$ cat src/rtl/spi_pkg.sv
// Shared FSM encoding and mode-field packing for the duplex SPI master.
package spi_pkg;

    typedef enum logic [1:0] {
        IDLE  = 2'd0,
        SETUP = 2'd1,
        SHIFT = 2'd2,
        HOLD  = 2'd3
    } spi_state_t;

    localparam int unsigned MODE_BITS = 3;

    typedef struct packed {
        logic lsb_first;
        logic cpha;
        logic cpol;
    } spi_mode_t;

    function automatic spi_mode_t pack_mode(input logic lsb_first, input logic cpha, input logic cpol);
        spi_mode_t m;
        m.lsb_first = lsb_first;
        m.cpha      = cpha;
        m.cpol      = cpol;
        return m;
    endfunction

endpackage

$ cat src/rtl/spi_master_duplex_if.sv
// Host request/response signals plus the four SPI wires of one master port.
interface spi_master_duplex_if #(
    parameter int unsigned BITS     = 8,
    parameter int unsigned DIV_BITS = 4
);
    logic                start;
    logic [DIV_BITS-1:0] div;
    logic                cpol;
    logic                cpha;
    logic                lsb_first;
    logic [BITS-1:0]     in_buf;
    logic [BITS-1:0]     out_buf;
    logic                busy;
    logic                done;
    logic                sck;
    logic                cs;
    logic                mosi;
    logic                miso;

    modport master (
        input  start, div, cpol, cpha, lsb_first, in_buf, miso,
        output out_buf, busy, done, sck, cs, mosi
    );

    modport slave (
        output start, div, cpol, cpha, lsb_first, in_buf, miso,
        input  out_buf, busy, done, sck, cs, mosi
    );
endinterface

$ cat src/rtl/spi_tick_gen.sv
// Half-period strobe: down-counter reloaded from div, pulses on the last clk of each half-period.
module spi_tick_gen #(
    parameter int unsigned DIV_BITS = 4
) (
    input  logic                clk,
    input  logic                reset,
    input  logic                load,
    input  logic [DIV_BITS-1:0] div,
    output logic                tick_c
);
    logic [DIV_BITS-1:0] cnt;

    always_ff @(posedge clk) begin
        if (reset) begin
            cnt <= '0;
        end else if (load || cnt == '0) begin
            cnt <= div;
        end else begin
            cnt <= cnt - DIV_BITS'(1);
        end
    end

    assign tick_c = (cnt == '0);
endmodule

$ cat src/rtl/spi_master_duplex.sv
// Full-duplex SPI master: one frame of BITS bits per start, all four CPOL/CPHA modes, either bit order.
module spi_master_duplex
    import spi_pkg::*;
#(
    parameter int unsigned BITS     = 8,
    parameter int unsigned DIV_BITS = 4
) (
    input  logic                clk,
    input  logic                reset,
    spi_master_duplex_if.master bus
);
    localparam int unsigned CNT_W    = $clog2(2 * BITS + 1);
    localparam int unsigned LAST_TOG = 2 * BITS;

    spi_state_t          state, state_nxt;
    spi_mode_t           mode_q;
    logic [DIV_BITS-1:0] div_q;
    logic [BITS-1:0]     tx_sr, rx_sr, out_q;
    logic [CNT_W-1:0]    tog_cnt;
    logic                sck_q, cs_q, mosi_q, busy_q, done_q;
    logic                tick_c, start_c, toggle_c, last_c, sample_c, advance_c;

    function automatic logic head_bit(input logic [BITS-1:0] w, input logic lsb);
        return lsb ? w[0] : w[BITS-1];
    endfunction

    function automatic logic [BITS-1:0] shift_out(input logic [BITS-1:0] w, input logic lsb);
        return lsb ? (w >> 1) : (w << 1);
    endfunction

    assign start_c = (state == IDLE) && bus.start;

    spi_tick_gen #(.DIV_BITS(DIV_BITS)) u_tick (
        .clk    (clk),
        .reset  (reset),
        .load   (start_c),
        .div    (start_c ? bus.div : div_q),
        .tick_c (tick_c)
    );

    always_ff @(posedge clk) begin
        if (reset) begin
            state <= IDLE;
        end else begin
            state <= state_nxt;
        end
    end

    // Next state plus per-toggle strobes; toggle k = tog_cnt+1, odd k when tog_cnt[0]==0.
    always_comb begin
        state_nxt = state;
        toggle_c  = 1'b0;
        last_c    = 1'b0;
        case (state)
            IDLE:  if (start_c) state_nxt = SETUP;
            SETUP: if (tick_c) state_nxt = SHIFT;
            SHIFT: begin
                if (tick_c) begin
                    toggle_c = 1'b1;
                    if (tog_cnt == CNT_W'(LAST_TOG - 1)) begin
                        last_c    = 1'b1;
                        state_nxt = HOLD;
                    end
                end
            end
            HOLD:  if (tick_c) state_nxt = IDLE;
            default: state_nxt = IDLE;
        endcase
        sample_c  = toggle_c && (tog_cnt[0] == mode_q.cpha);
        advance_c = toggle_c && (tog_cnt[0] != mode_q.cpha) && !last_c;
    end

    always_ff @(posedge clk) begin
        if (reset) begin
            mode_q  <= '0;
            div_q   <= '0;
            tx_sr   <= '0;
            rx_sr   <= '0;
            out_q   <= '0;
            tog_cnt <= '0;
            sck_q   <= 1'b0;
            cs_q    <= 1'b1;
            mosi_q  <= 1'b0;
            busy_q  <= 1'b0;
            done_q  <= 1'b0;
        end else begin
            done_q <= 1'b0;
            if (start_c) begin
                mode_q  <= pack_mode(bus.lsb_first, bus.cpha, bus.cpol);
                div_q   <= bus.div;
                rx_sr   <= '0;
                tog_cnt <= '0;
                sck_q   <= bus.cpol;
                cs_q    <= 1'b0;
                busy_q  <= 1'b1;
                // cpha=0 presents the first bit before the leading edge
                if (bus.cpha) begin
                    mosi_q <= 1'b0;
                    tx_sr  <= bus.in_buf;
                end else begin
                    mosi_q <= head_bit(bus.in_buf, bus.lsb_first);
                    tx_sr  <= shift_out(bus.in_buf, bus.lsb_first);
                end
            end else if (state == IDLE) begin
                sck_q  <= bus.cpol;
                mosi_q <= 1'b0;
            end
            if (toggle_c) begin
                sck_q   <= ~sck_q;
                tog_cnt <= tog_cnt + CNT_W'(1);
            end
            if (sample_c) begin
                rx_sr <= mode_q.lsb_first ? {bus.miso, rx_sr[BITS-1:1]}
                                          : {rx_sr[BITS-2:0], bus.miso};
            end
            if (advance_c) begin
                mosi_q <= head_bit(tx_sr, mode_q.lsb_first);
                tx_sr  <= shift_out(tx_sr, mode_q.lsb_first);
            end
            if (state == HOLD && tick_c) begin
                sck_q  <= mode_q.cpol;
                cs_q   <= 1'b1;
                mosi_q <= 1'b0;
                busy_q <= 1'b0;
                done_q <= 1'b1;
                out_q  <= rx_sr;
            end
        end
    end

    assign bus.sck     = sck_q;
    assign bus.cs      = cs_q;
    assign bus.mosi    = mosi_q;
    assign bus.busy    = busy_q;
    assign bus.done    = done_q;
    assign bus.out_buf = out_q;
endmodule

$ cat src/flat_wrapper.sv
// flat-port wrapper written by rule: the top's interface ports become plain ports
module spi_master_duplex_flat import spi_pkg::*;
#(
    parameter int unsigned BITS     = 8,
    parameter int unsigned DIV_BITS = 4
)
  (clk, reset, bus_start, bus_div, bus_cpol, bus_cpha, bus_lsb_first, bus_in_buf, bus_miso, bus_out_buf, bus_busy, bus_done, bus_sck, bus_cs, bus_mosi);
  spi_master_duplex_if #(.BITS(BITS), .DIV_BITS(DIV_BITS)) bus_i ();
  input  logic clk;
  input  logic reset;
  input wire logic [$bits(bus_i.start)-1:0] bus_start;
  input wire logic [$bits(bus_i.div)-1:0] bus_div;
  input wire logic [$bits(bus_i.cpol)-1:0] bus_cpol;
  input wire logic [$bits(bus_i.cpha)-1:0] bus_cpha;
  input wire logic [$bits(bus_i.lsb_first)-1:0] bus_lsb_first;
  input wire logic [$bits(bus_i.in_buf)-1:0] bus_in_buf;
  input wire logic [$bits(bus_i.miso)-1:0] bus_miso;
  output wire logic [$bits(bus_i.out_buf)-1:0] bus_out_buf;
  output wire logic [$bits(bus_i.busy)-1:0] bus_busy;
  output wire logic [$bits(bus_i.done)-1:0] bus_done;
  output wire logic [$bits(bus_i.sck)-1:0] bus_sck;
  output wire logic [$bits(bus_i.cs)-1:0] bus_cs;
  output wire logic [$bits(bus_i.mosi)-1:0] bus_mosi;
  assign bus_i.start = bus_start;
  assign bus_i.div = bus_div;
  assign bus_i.cpol = bus_cpol;
  assign bus_i.cpha = bus_cpha;
  assign bus_i.lsb_first = bus_lsb_first;
  assign bus_i.in_buf = bus_in_buf;
  assign bus_i.miso = bus_miso;
  assign bus_out_buf = bus_i.out_buf;
  assign bus_busy = bus_i.busy;
  assign bus_done = bus_i.done;
  assign bus_sck = bus_i.sck;
  assign bus_cs = bus_i.cs;
  assign bus_mosi = bus_i.mosi;
  spi_master_duplex #(.BITS(BITS), .DIV_BITS(DIV_BITS)) u_core (.clk(clk), .reset(reset), .bus(bus_i));
endmodule
$ cat config.mk
export PLATFORM = ihp-sg13g2
export DESIGN_NAME = spi_master_duplex_flat
export DESIGN_NICKNAME = d
export VERILOG_FILES = /design/src/rtl/spi_pkg.sv /design/src/rtl/spi_master_duplex_if.sv /design/src/rtl/spi_tick_gen.sv /design/src/rtl/spi_master_duplex.sv /design/src/flat_wrapper.sv
export SDC_FILE = /design/constraint.sdc
export NUM_CORES = 1
export LEC_CHECK = 0
export ABC_AREA = 1
export BUFFER_PORTS_ARGS = -buffer_cell sg13g2_buf_2
export CAP_MARGIN = 20
export CORE_ASPECT_RATIO = 2
export CORE_MARGIN = 25
export CORE_UTILIZATION = 45
export CTS_CLUSTER_DIAMETER = 50
export DETAILED_ROUTE_END_ITERATION = 7
export GPL_TIMING_DRIVEN = 0
export PLACE_DENSITY = 0.65
export SYNTH_ARGS = -nofsm -noshare
export SYNTH_HDL_FRONTEND = slang
export SYNTH_SLANG_ARGS = --single-unit
$ cat constraint.sdc
create_clock -name clk -period 3.17 [get_ports clk]
set_clock_uncertainty 0.1 [all_clocks]
set_input_delay 0.1585 -clock clk [delete_from_list [all_inputs] [get_ports clk]]
set_output_delay 0.1585 -clock clk [all_outputs]
set_load 0.01 [all_outputs]
==> results of run 1 <==
-- area by class of cell --
type / count / area share (%)
Tie cell: 47 / 6.166
Inverter: 30 / 3.017
Clock inverter: 1 / 0.09839
Buffer: 13 / 1.968
Clock buffer: 9 / 3.837
Multi-Input combinational cell: 229 / 36.37
Sequential cell: 47 / 41.62
Timing Repair Buffer: 45 / 6.920
-- layer usage --
layer   vias up  routed length, um  global-route usage, %
Metal4        0                714                 0.2023
Metal2      981               5616                  18.49
Metal5        -                  0                      0
Metal1     1233                  -                      -
Metal3       76               3250                  7.135
-- cell usage in the layout (no fill, tap or decap), types with 4 or more instances in the layout --
cell type,n
buf_8,9
nor2_1,16
nor2b_1,23
tiehi,47
a21oi_1,35
o21ai_1,26
nor2_2,4
mux2_1,4
nand2_1,68
nand3_1,24
buf_2,35
dfrbpq_1,47
inv_1,29
buf_1,22
a22oi_1,4
nand2b_1,10
-- metrics by stage --
stage	setup WS, ns	util, %
6_report	1.715	56.06
5_1_grt	1.529	56.06
4_1_cts	1.702	56.06
3_5_place_dp	1.709	53.85
3_3_place_gp	1.850	52.82
2_1_floorplan	2.096	-
-- flip-flops by register name, summed over array words and instances (netlist names) --
name	count
u_core.bus.done	1
u_core.bus.cs	1
u_core.u_tick.cnt	4
u_core.mode_q	3
u_core.tx_sr	8
u_core.rx_sr	8
u_core.bus.busy	1
u_core.bus.mosi	1
u_core.tog_cnt	5
u_core.bus.sck	1
u_core.div_q	4
u_core.state	2
u_core.bus.out_buf	8
-- synth_stat cells, types with 3 or more instances --
library cell  count
a21oi_1          35
a22oi_1           4
and2_1            3
buf_1             8
buf_2             4
dfrbpq_1         47
inv_1            28
mux2_1            4
nand2_1          68
nand2b_1         10
nand3_1          24
nor2_1           16
nor2_2            4
nor2b_1          23
o21ai_1          26
-- where the power goes --
group | internal [W] | switching (W) | total (W)
logic | 0.000135 | 0.000234 | 0.000368
clock network | 0.000209 | 0.000144 | 0.000353
registers | 0.000920 | 0.0000385 | 0.000958
-- worst max-delay path: stages (launching register included) --
cell      delay (ns)
dfrbpq_1        0.26
nand3_1         0.13
nor2_1          0.12
nor2_1          0.14
nand2_2         0.08
buf_4           0.11
buf_1           0.17
nand3_1         0.10
nand2_1         0.06
nor2b_1         0.04
nor2b_1         0.04
-- logic make-up (layout without fill, tap and decap cells) --
family	count (synthesis)	count (layout)	synth area share (%)
xor+xnor	2	2	0.6314
mux	4	4	1.579
simple gates	155	155	27.70
buf+inv	43	98	5.999
compound gates	68	68	13.85
other cells	1	47	0.1579
flops	47	47	50.08
-- worst max path at each step --
stage	end	cells past startpoint
after floorplan	u_core.tx_sr[0]$_SDFFE_PP0P_	8
after global placement	u_core.rx_sr[1]$_SDFFE_PP0P_	8
after detailed placement	u_core.bus.out_buf[6]$_SDFFE_PP0P_	8
after CTS	u_core.bus.out_buf[6]$_SDFFE_PP0P_	8
after global routing	u_core.tx_sr[0]$_SDFFE_PP0P_	10
final	u_core.tx_sr[0]$_SDFFE_PP0P_	10
==> results_dict.tcl, run 1 <==
set metrics [dict create \
    avgSynthCellArea_sq_um 14.37 \
    p_per_area_nw_per_um2 303.7 \
    drv_fanout 0 \
    crit_fanout 8 \
    grt_max_degree 9 \
    tightest_slew_ns 0.2912 \
    r2r_cells 10 \
    max-slew-margin-rel_pct 88.38 \
    reg2reg_to "u_core.tx_sr[0]$_SDFFE_PP0P_" \
    hold_depth 3 \
    syn-cell-area_sq_um 4598 \
    drv_slew 0 \
    cts_buffers 9 \
    io_pins 32 \
    fin_setup_tns_ns 0 \
    synth.distinct_cells 27 \
    cp.arrival_ns 1.42 \
    yosys_warnings 1 \
    finalPower_w 0.001680 \
    grt_pass1_vias 2218 \
    routedWlPerCell_um 22.76 \
    crit_type "flip-flop to flip-flop" \
    regArea_sq_um 2302 \
    place_area_sq_um 5314 \
    numClockSinks 47 \
    firstDrtPassIters 4 \
    min-delay-start "bus_cpol" \
    cts-hold-fix-buffers 0 \
    wl_um 9581 \
    grt_pass1_wl_um 14930 \
    yosysSeqAreaShare_pct 50.08 \
    worst_hold_slack_ns 0.1051 \
    insertion_delay_ns 0.18 \
    post_cts_resized 0 \
    peakVddDrop_mv 7.362 \
    crit_path_start "u_core.tog_cnt[0]$_SDFFE_PP0P_" \
    nets 441 \
    fill_cells 586 \
    die_h_um 193.0 \
    final_cell_area_sq_um 5532 \
    coreArea_sq_um 9869 \
    die_area_sq_um 23440 \
    gp_congestion 0.5093 \
    synth_ff_type "dfrbpq_1" \
    fin_crit_sh_pct 45.90 \
    status "finished clean" \
    postSynthCellCount 320 \
    postCtsSetupRepairBufs 0 \
    timing.rr.start "u_core.tog_cnt[0]$_SDFFE_PP0P_" \
    drt-vias-per-instance 5.439 \
    htreeDepth 3 \
    grt_overflow_total 0 \
    clkTransAtPathRegs_ns 0.03 \
    vias 2290 \
    synth_area_leader_cell "dfrbpq_1" \
    cts_tree "done" \
    chipWidth_um 121.5 \
    synth-seq-cells 47 \
    r2r_setup_slack_ns 1.71 \
    hold_class "input pin to flip-flop" \
    layout_min_cycle_time_ns 1.455 \
    ant_nets 0 \
    synthDominantCellAreaShare_pct 50.08 \
    drc 0 \
    worstPathRequired_ns 3.13 \
    placementRows 37 \
    insertedDiodeCount 0 \
    dp_cells 411 \
    detailed_place_hpwl_um 7901 \
    drive_above_1_share_pct 12.83 \
    rsz0062_at_grt "false" \
    portBuffers 31 \
    start_util_pct 46.59 \
    p_leak_nw 288.8 \
    root_buffer "buf_8" \
    maxCapViolations 0 \
    timing.fmax_mhz 687.2 \
    holdPathEnd "u_core.mode_q[0]$_SDFFE_PP0P_" \
    clock_path_buffers 2 \
    tapCellCount 0 \
    drt_iter0_markers 164 \
    fin_cells 421 \
    syn_to_final_growth_pct 20.32 \
    antenna_found_initial 0 \
    finalHoldViolCount 0 \
    end_kind "flip-flop" \
    track_usage_pct 6.131 \
    synth_area_leaders "dfrbpq_1, nand2_1, a21oi_1, o21ai_1, nand3_1" \
    cp-start-kind "flip-flop" \
    multi_input_area_sq_um 2012 \
    setup_viol 0 \
]
No activity file was read; power rests on OpenSTA's default activity.
==> run 2, diff against run 1 <==
ABC_AREA = 0   (was 1)
PLACE_DENSITY = 0.68   (was 0.65)
clock period = 1.3 ns   (was 3.17 ns; I/O delays follow)
==> run 2 against run 1 <==
Against the previous run:
- non-clock buffer count rose by 28
- first-iteration DRC count fell by 20%
- routed wire length rose by 3.3%
- sequential share of layout area fell by 3.0 points
- setup slack got worse by 1.7 ns
- die area rose by 0.34%
- synthesized cell count fell by 8.1%
- via count rose by 7.8%
- largest cell class unchanged
- highest routed layer unchanged
==> results_dict.tcl, run 2 <==
set metrics [dict create \
    status "finished clean" \
    wl_um 9901 \
    die_h_um 193.3 \
    ant_nets 0 \
    grt_overflow_total 0 \
    yosysSeqAreaShare_pct 49.83 \
    maxCapViolations 0 \
    p_comb_share_pct 17.5 \
    p_leak_nw 278.5 \
    grt_pass1_vias 2295 \
    min-delay-start "bus_start" \
    p_per_area_nw_per_um2 610.7 \
    grt_max_degree 9 \
    nets 437 \
    synth_area_leaders "dfrbpq_1, a21oi_1, nand2_1, mux2_1, nand3_1" \
    drv_fanout 0 \
    start_util_pct 46.51 \
    numClockSinks 47 \
    crit_type "flip-flop to flip-flop" \
    synth-seq-cells 47 \
    syn_to_final_growth_pct 29.41 \
    clockPowerShare_pct 23.6 \
    synth_compound_area_share_pct 17.74 \
    timing.rr.start "u_core.u_tick.cnt[3]$_SDFF_PP0_" \
    clock_path_buffers 2 \
    drc 0 \
    postSynthCellCount 294 \
    gp_congestion 0.4960 \
    netlist_top_cells_count "nand2_1, a21oi_1, dfrbpq_1, nand3_1, o21ai_1" \
    peakVddDrop_mv 7.457 \
    hold_depth 3 \
    drive_above_1_share_pct 17.75 \
    htreeDepth 3 \
    holdPathEnd "u_core.state[0]$_SDFFE_PP0P_" \
    synth_simple_gate_area_share_pct 22.15 \
    routedWlPerCell_um 23.74 \
    vias 2469 \
    drv_slew 0 \
    timing.fmax_mhz 773.4 \
    clkTransAtPathRegs_ns 0.03 \
    finalPower_w 0.003652 \
    layout_commonest_cell "nand2_1" \
    avgSynthCellArea_sq_um 15.72 \
    place_area_sq_um 5347 \
    detailed_place_hpwl_um 7506 \
    drt-vias-per-instance 5.921 \
    fin_setup_tns_ns 0 \
    portBuffers 28 \
    cp-start-kind "flip-flop" \
    hold_class "input pin to flip-flop" \
    cts_tree "done" \
    switching_share_pct 20.80 \
    tightest_slew_ns 0.2128 \
    syn-cell-area_sq_um 4621 \
    end_kind "flip-flop" \
    power.switching_w 0.0007599 \
    drt_iter0_markers 132 \
    reg2reg_to "u_core.tog_cnt[2]$_SDFFE_PP0P_" \
    seqPwrFrac_pct 58.9 \
    cts_buffers 9 \
    track_usage_pct 5.961 \
    synth_comb_area_leader "simple AND/OR/NAND/NOR gates" \
    die_area_sq_um 23520 \
    coreArea_sq_um 9936 \
    synth_ff_type "dfrbpq_1" \
    crit_fanout 8 \
    crit_path_start "u_core.u_tick.cnt[3]$_SDFF_PP0_" \
    finalHoldViolCount 0 \
    worst_hold_slack_ns 0.09084 \
    final_cell_area_sq_um 5980 \
    r2r_setup_slack_ns 0.007 \
    synth-xor-area-share_pct 0.6282 \
    synthDominantCellAreaShare_pct 49.83 \
    root_buffer "buf_8" \
    layout_common_cells "nand2_1, a21oi_1, tiehi, dfrbpq_1, buf_2" \
    yosys_warnings 1 \
    antenna_found_initial 0 \
    layout_min_cycle_time_ns 1.293 \
    chipWidth_um 121.7 \
    fin_crit_sh_pct 99.46 \
    r2r_cells 8 \
    firstDrtPassIters 4 \
    synth_area_leader_cell "dfrbpq_1" \
    tapCellCount 0 \
    synthMuxAreaShare_pct 5.890 \
    io_pins 32 \
    cp.arrival_ns 1.25 \
    max-slew-margin-rel_pct 91.51 \
    insertedDiodeCount 0 \
    setup_viol 0 \
    fill_cells 532 \
    yosysMostFrequentCell "nand2_1" \
    grt_pass1_wl_um 15060 \
    rsz0062_at_grt "true" \
    internal-power_w 0.002892 \
    synth.distinct_cells 29 \
    worstPathRequired_ns 1.25 \
    postLayoutCoreUtil_pct 60.19 \
    placementRows 37 \
    insertion_delay_ns 0.17 \
]
## run 2: layout make-up
type | instances | area (sq um) | area share (%)
flip-flops and latches | 47 | 2310 | 38.62
multi-input cells | 224 | 2188 | 36.59
repair buffers | 69 | 749.3 | 12.53
tie cells | 47 | 341.1 | 5.704
clock buffers | 9 | 212.3 | 3.550
plain buffers | 17 | 157.9 | 2.640
inverters | 3 | 16.33 | 0.2731
clock inverters | 1 | 5.443 | 0.09102
## run 2: power by group through the flow
stage          Clock, W  Combinational [W]  Sequential (W)
2_1_floorplan         0           0.000342         0.00215
3_3_place_gp          0           0.000475         0.00216
3_5_place_dp          0           0.000511         0.00216
4_1_cts        0.000886           0.000586         0.00215
5_1_grt        0.000932           0.000694         0.00216
6_report       0.000861           0.000640         0.00215
## run 2: worst max path at each step
| stage | to | slack, ns |
|---|---|---|
| 4_1_cts | u_core.rx_sr[6]$_SDFFE_PP0P_ | -0.002 |
| 3_3_place_gp | u_core.bus.mosi$_SDFFE_PP0P_ | -0.29 |
| 6_report | u_core.tog_cnt[2]$_SDFFE_PP0P_ | 0.007 |
| 2_1_floorplan | u_core.tx_sr[7]$_SDFFE_PP0P_ | 0.05 |
| 5_1_grt | u_core.tog_cnt[2]$_SDFFE_PP0P_ | -0.05 |
| 3_5_place_dp | u_core.u_tick.cnt[1]$_SDFF_PP0_ | -0.40 |
## run 2: repair_timing
action / in CTS / in global routing
setup buffers: 8 / 8
resized for setup: 26 / 18
setup endpoints to repair: 42 / 38
pin swaps: 5 / 12
hold buffers: 6 / 0
endpoints found under the hold margin: 10 / 0
## run 2: kinds of logic after synthesis
family,Yosys count
XOR/XNOR,2
other,1
AND/OR/NAND/NOR,122
flip-flops,47
AO/OA/AOI/OAI,85
multiplexers,15
buffers and inverters,22
## run 2: critical path, stage by stage (launching register included)
cell      delay (ns)
dfrbpq_2        0.20
nor4_2          0.20
buf_2           0.17
and2_2          0.14
buf_8           0.08
buf_16          0.07
a21o_1          0.10
a21oi_2         0.06
nor2_2          0.05
## run 2: metrics by stage
stage / cells / setup WS (ns)
after global placement: 368 / -0.2948
after detailed placement: 387 / -0.3967
after CTS: 410 / -0.001626
final: 417 / 0.006999
after global routing: 417 / -0.04762
after floorplan: 340 / 0.05117
## run 2: metal layers
metal	wire length (um)	share of wire [%]	vias to the layer above	GRT usage, %
Metal5	0	0	-	0
Metal4	373	3.8	0	0.09986
Metal3	3472	35	75	7.518
Metal2	6054	61	1128	17.34
Metal1	-	-	1266	-
==> run 3, diff against run 2 <==
CORE_UTILIZATION = 52   (was 45)
PLACE_DENSITY = 0.77   (was 0.68)
==> run 3 against run 2 <==
Against the previous run:
- maximum frequency increased by 0.58%
- highest routed layer is now Metal5
- die area shrank 9.1%
- cell count is 3.1% higher
- clock power decreased by 34%
- sequential share of layout area down 0.78 points
- routed wire length up 4.8%
- critical path depth is 1 lower
==> results_dict.tcl, run 3 (synthesis results as in run 2) <==
set metrics [dict create \
    firstDrtPassIters 4 \
    end_kind "flip-flop" \
    die_area_sq_um 21390 \
    fin_setup_tns_ns 0 \
    p_per_area_nw_per_um2 560.8 \
    ant_nets 0 \
    regArea_sq_um 2310 \
    seqPwrFrac_pct 62.4 \
    crit_fanout 8 \
    io_pins 32 \
    drv_fanout 0 \
    cts_buffers 9 \
    status "finished clean" \
    crit_type "flip-flop to flip-flop" \
    layout_common_cells "tiehi, buf_1, dfrbpq_1, nand2_1, a21oi_1" \
    clock_path_buffers 2 \
    syn_to_final_growth_pct 32.08 \
    multi_input_area_sq_um 2268 \
    max-slew-margin-rel_pct 89.45 \
    drc 0 \
    p_comb_share_pct 21.0 \
    numClockSinks 47 \
    cts_tree "done" \
    chipWidth_um 116.7 \
    tapCellCount 0 \
    grt_max_degree 9 \
    drt_iter0_markers 217 \
    coreArea_sq_um 8451 \
    clkTransAtPathRegs_ns 0.04 \
    root_buffer "buf_4" \
    layout_min_cycle_time_ns 1.286 \
    grt_pass1_wl_um 15990 \
    rsz0062_at_grt "true" \
    tightest_slew_ns 0.2645 \
    htreeDepth 3 \
    postLayoutCoreUtil_pct 72.22 \
    placementRows 34 \
    hold_depth 3 \
    track_usage_pct 6.691 \
    peakVddDrop_mv 7.630 \
    vias 2618 \
    grt_overflow_total 0 \
    nets 450 \
    drv_slew 0 \
    drive_above_1_share_pct 21.63 \
    die_h_um 183.3 \
    insertion_delay_ns 0.22 \
    p_leak_nw 178.2 \
    clockPowerShare_pct 16.6 \
    maxCapViolations 0 \
    antenna_found_initial 0 \
    fin_crit_sh_pct 98.89 \
    cp.arrival_ns 1.28 \
    wl_um 10380 \
    insertedDiodeCount 0 \
    switching_share_pct 21.61 \
    start_util_pct 54.68 \
    detailed_place_hpwl_um 7719 \
    worstPathRequired_ns 1.30 \
    portBuffers 28 \
    finalHoldViolCount 0 \
    timing.fmax_mhz 777.9 \
    r2r_cells 7 \
    internal-power_w 0.002683 \
    cp-start-kind "flip-flop" \
    drt-vias-per-instance 6.088 \
    fill_cells 410 \
    hold_class "input pin to flip-flop" \
    power.switching_w 0.0007397 \
    grt_pass1_vias 2413 \
    gp_congestion 0.4973 \
    routedWlPerCell_um 24.13 \
    setup_viol 0 \
    layout_commonest_cell "tiehi" \
]
## run 3: cell count changes in the layout (fill, tap and decap cells not counted), sizes merged
| cell | before | now |
|---|---|---|
| buf | 89 | 102 |
## run 3: area by class of cell
| cell class | instances | area share, % |
|---|---|---|
| inverters | 3 | 0.2675 |
| multi-input cells | 224 | 37.16 |
| tie cells | 47 | 5.589 |
| clock buffers | 9 | 2.140 |
| repair buffers | 82 | 14.15 |
| plain buffers | 17 | 2.765 |
| clock inverters | 1 | 0.08918 |
| flip-flops and latches | 47 | 37.84 |
## run 3: worst max-delay path, stage by stage (launching register included)
cell and delay, ns:
dfrbpq_2 0.21, nor4_2 0.19, buf_2 0.16, and2_2 0.13
buf_1 0.08, nand2_2 0.12, nand3_1 0.09, a21oi_1 0.08
## run 3: through the flow
stage	power, W	hold WS (ns)	setup WS, ns	instances	instance area, sq um
6_report	0.003423	0.03036	0.01441	430	6104
3_3_place_gp	0.002626	0.1474	-0.2638	368	5209
3_5_place_dp	0.002672	0.1517	-0.4070	387	5347
5_1_grt	0.003568	0.02364	-0.06114	430	6104
4_1_cts	0.003342	0.006854	0.0004604	421	5804
2_1_floorplan	0.002491	0.07076	0.05117	340	4955
## run 3: repair_timing
item | 4_1_cts | 5_1_grt
pin swaps | 4 | 23
hold endpoints to repair | 10 | 0
endpoints found under the setup margin | 42 | 41
setup buffers | 19 | 14
hold buffers | 6 | 0
resized for setup | 26 | 42
## run 3: power groups by stage
stage                     sequential, W  combinational, W  clock (W)
after floorplan                 0.00215          0.000342          0
after global placement          0.00216          0.000468          0
after detailed placement        0.00216          0.000510          0
after CTS                       0.00213          0.000625   0.000584
after global routing            0.00214          0.000797   0.000628
final                           0.00214          0.000718   0.000567
## run 3: worst paths after layout
path	slack, ns	from	end
setup / recovery	0.01	u_core.u_tick.cnt[1]$_SDFF_PP0_	u_core.rx_sr[6]$_SDFFE_PP0P_
hold reg to reg	0.19	u_core.bus.busy$_SDFFE_PP0P_	u_core.bus.busy$_SDFFE_PP0P_
setup reg to reg	0.01	u_core.u_tick.cnt[1]$_SDFF_PP0_	u_core.rx_sr[6]$_SDFFE_PP0P_
hold / removal	0.03	bus_start	u_core.state[0]$_SDFFE_PP0P_
## run 3: routing by layer
layer / wire [um] / part of all wire (%) / track usage [%] / up-vias
Metal1: - / - / - / 1290
Metal2: 5801 / 56 / 20.44 / 1178
Metal5: 63 / 0.61 / 0 / -
Metal3: 3470 / 33 / 7.663 / 145
Metal4: 1041 / 10 / 0.3272 / 5
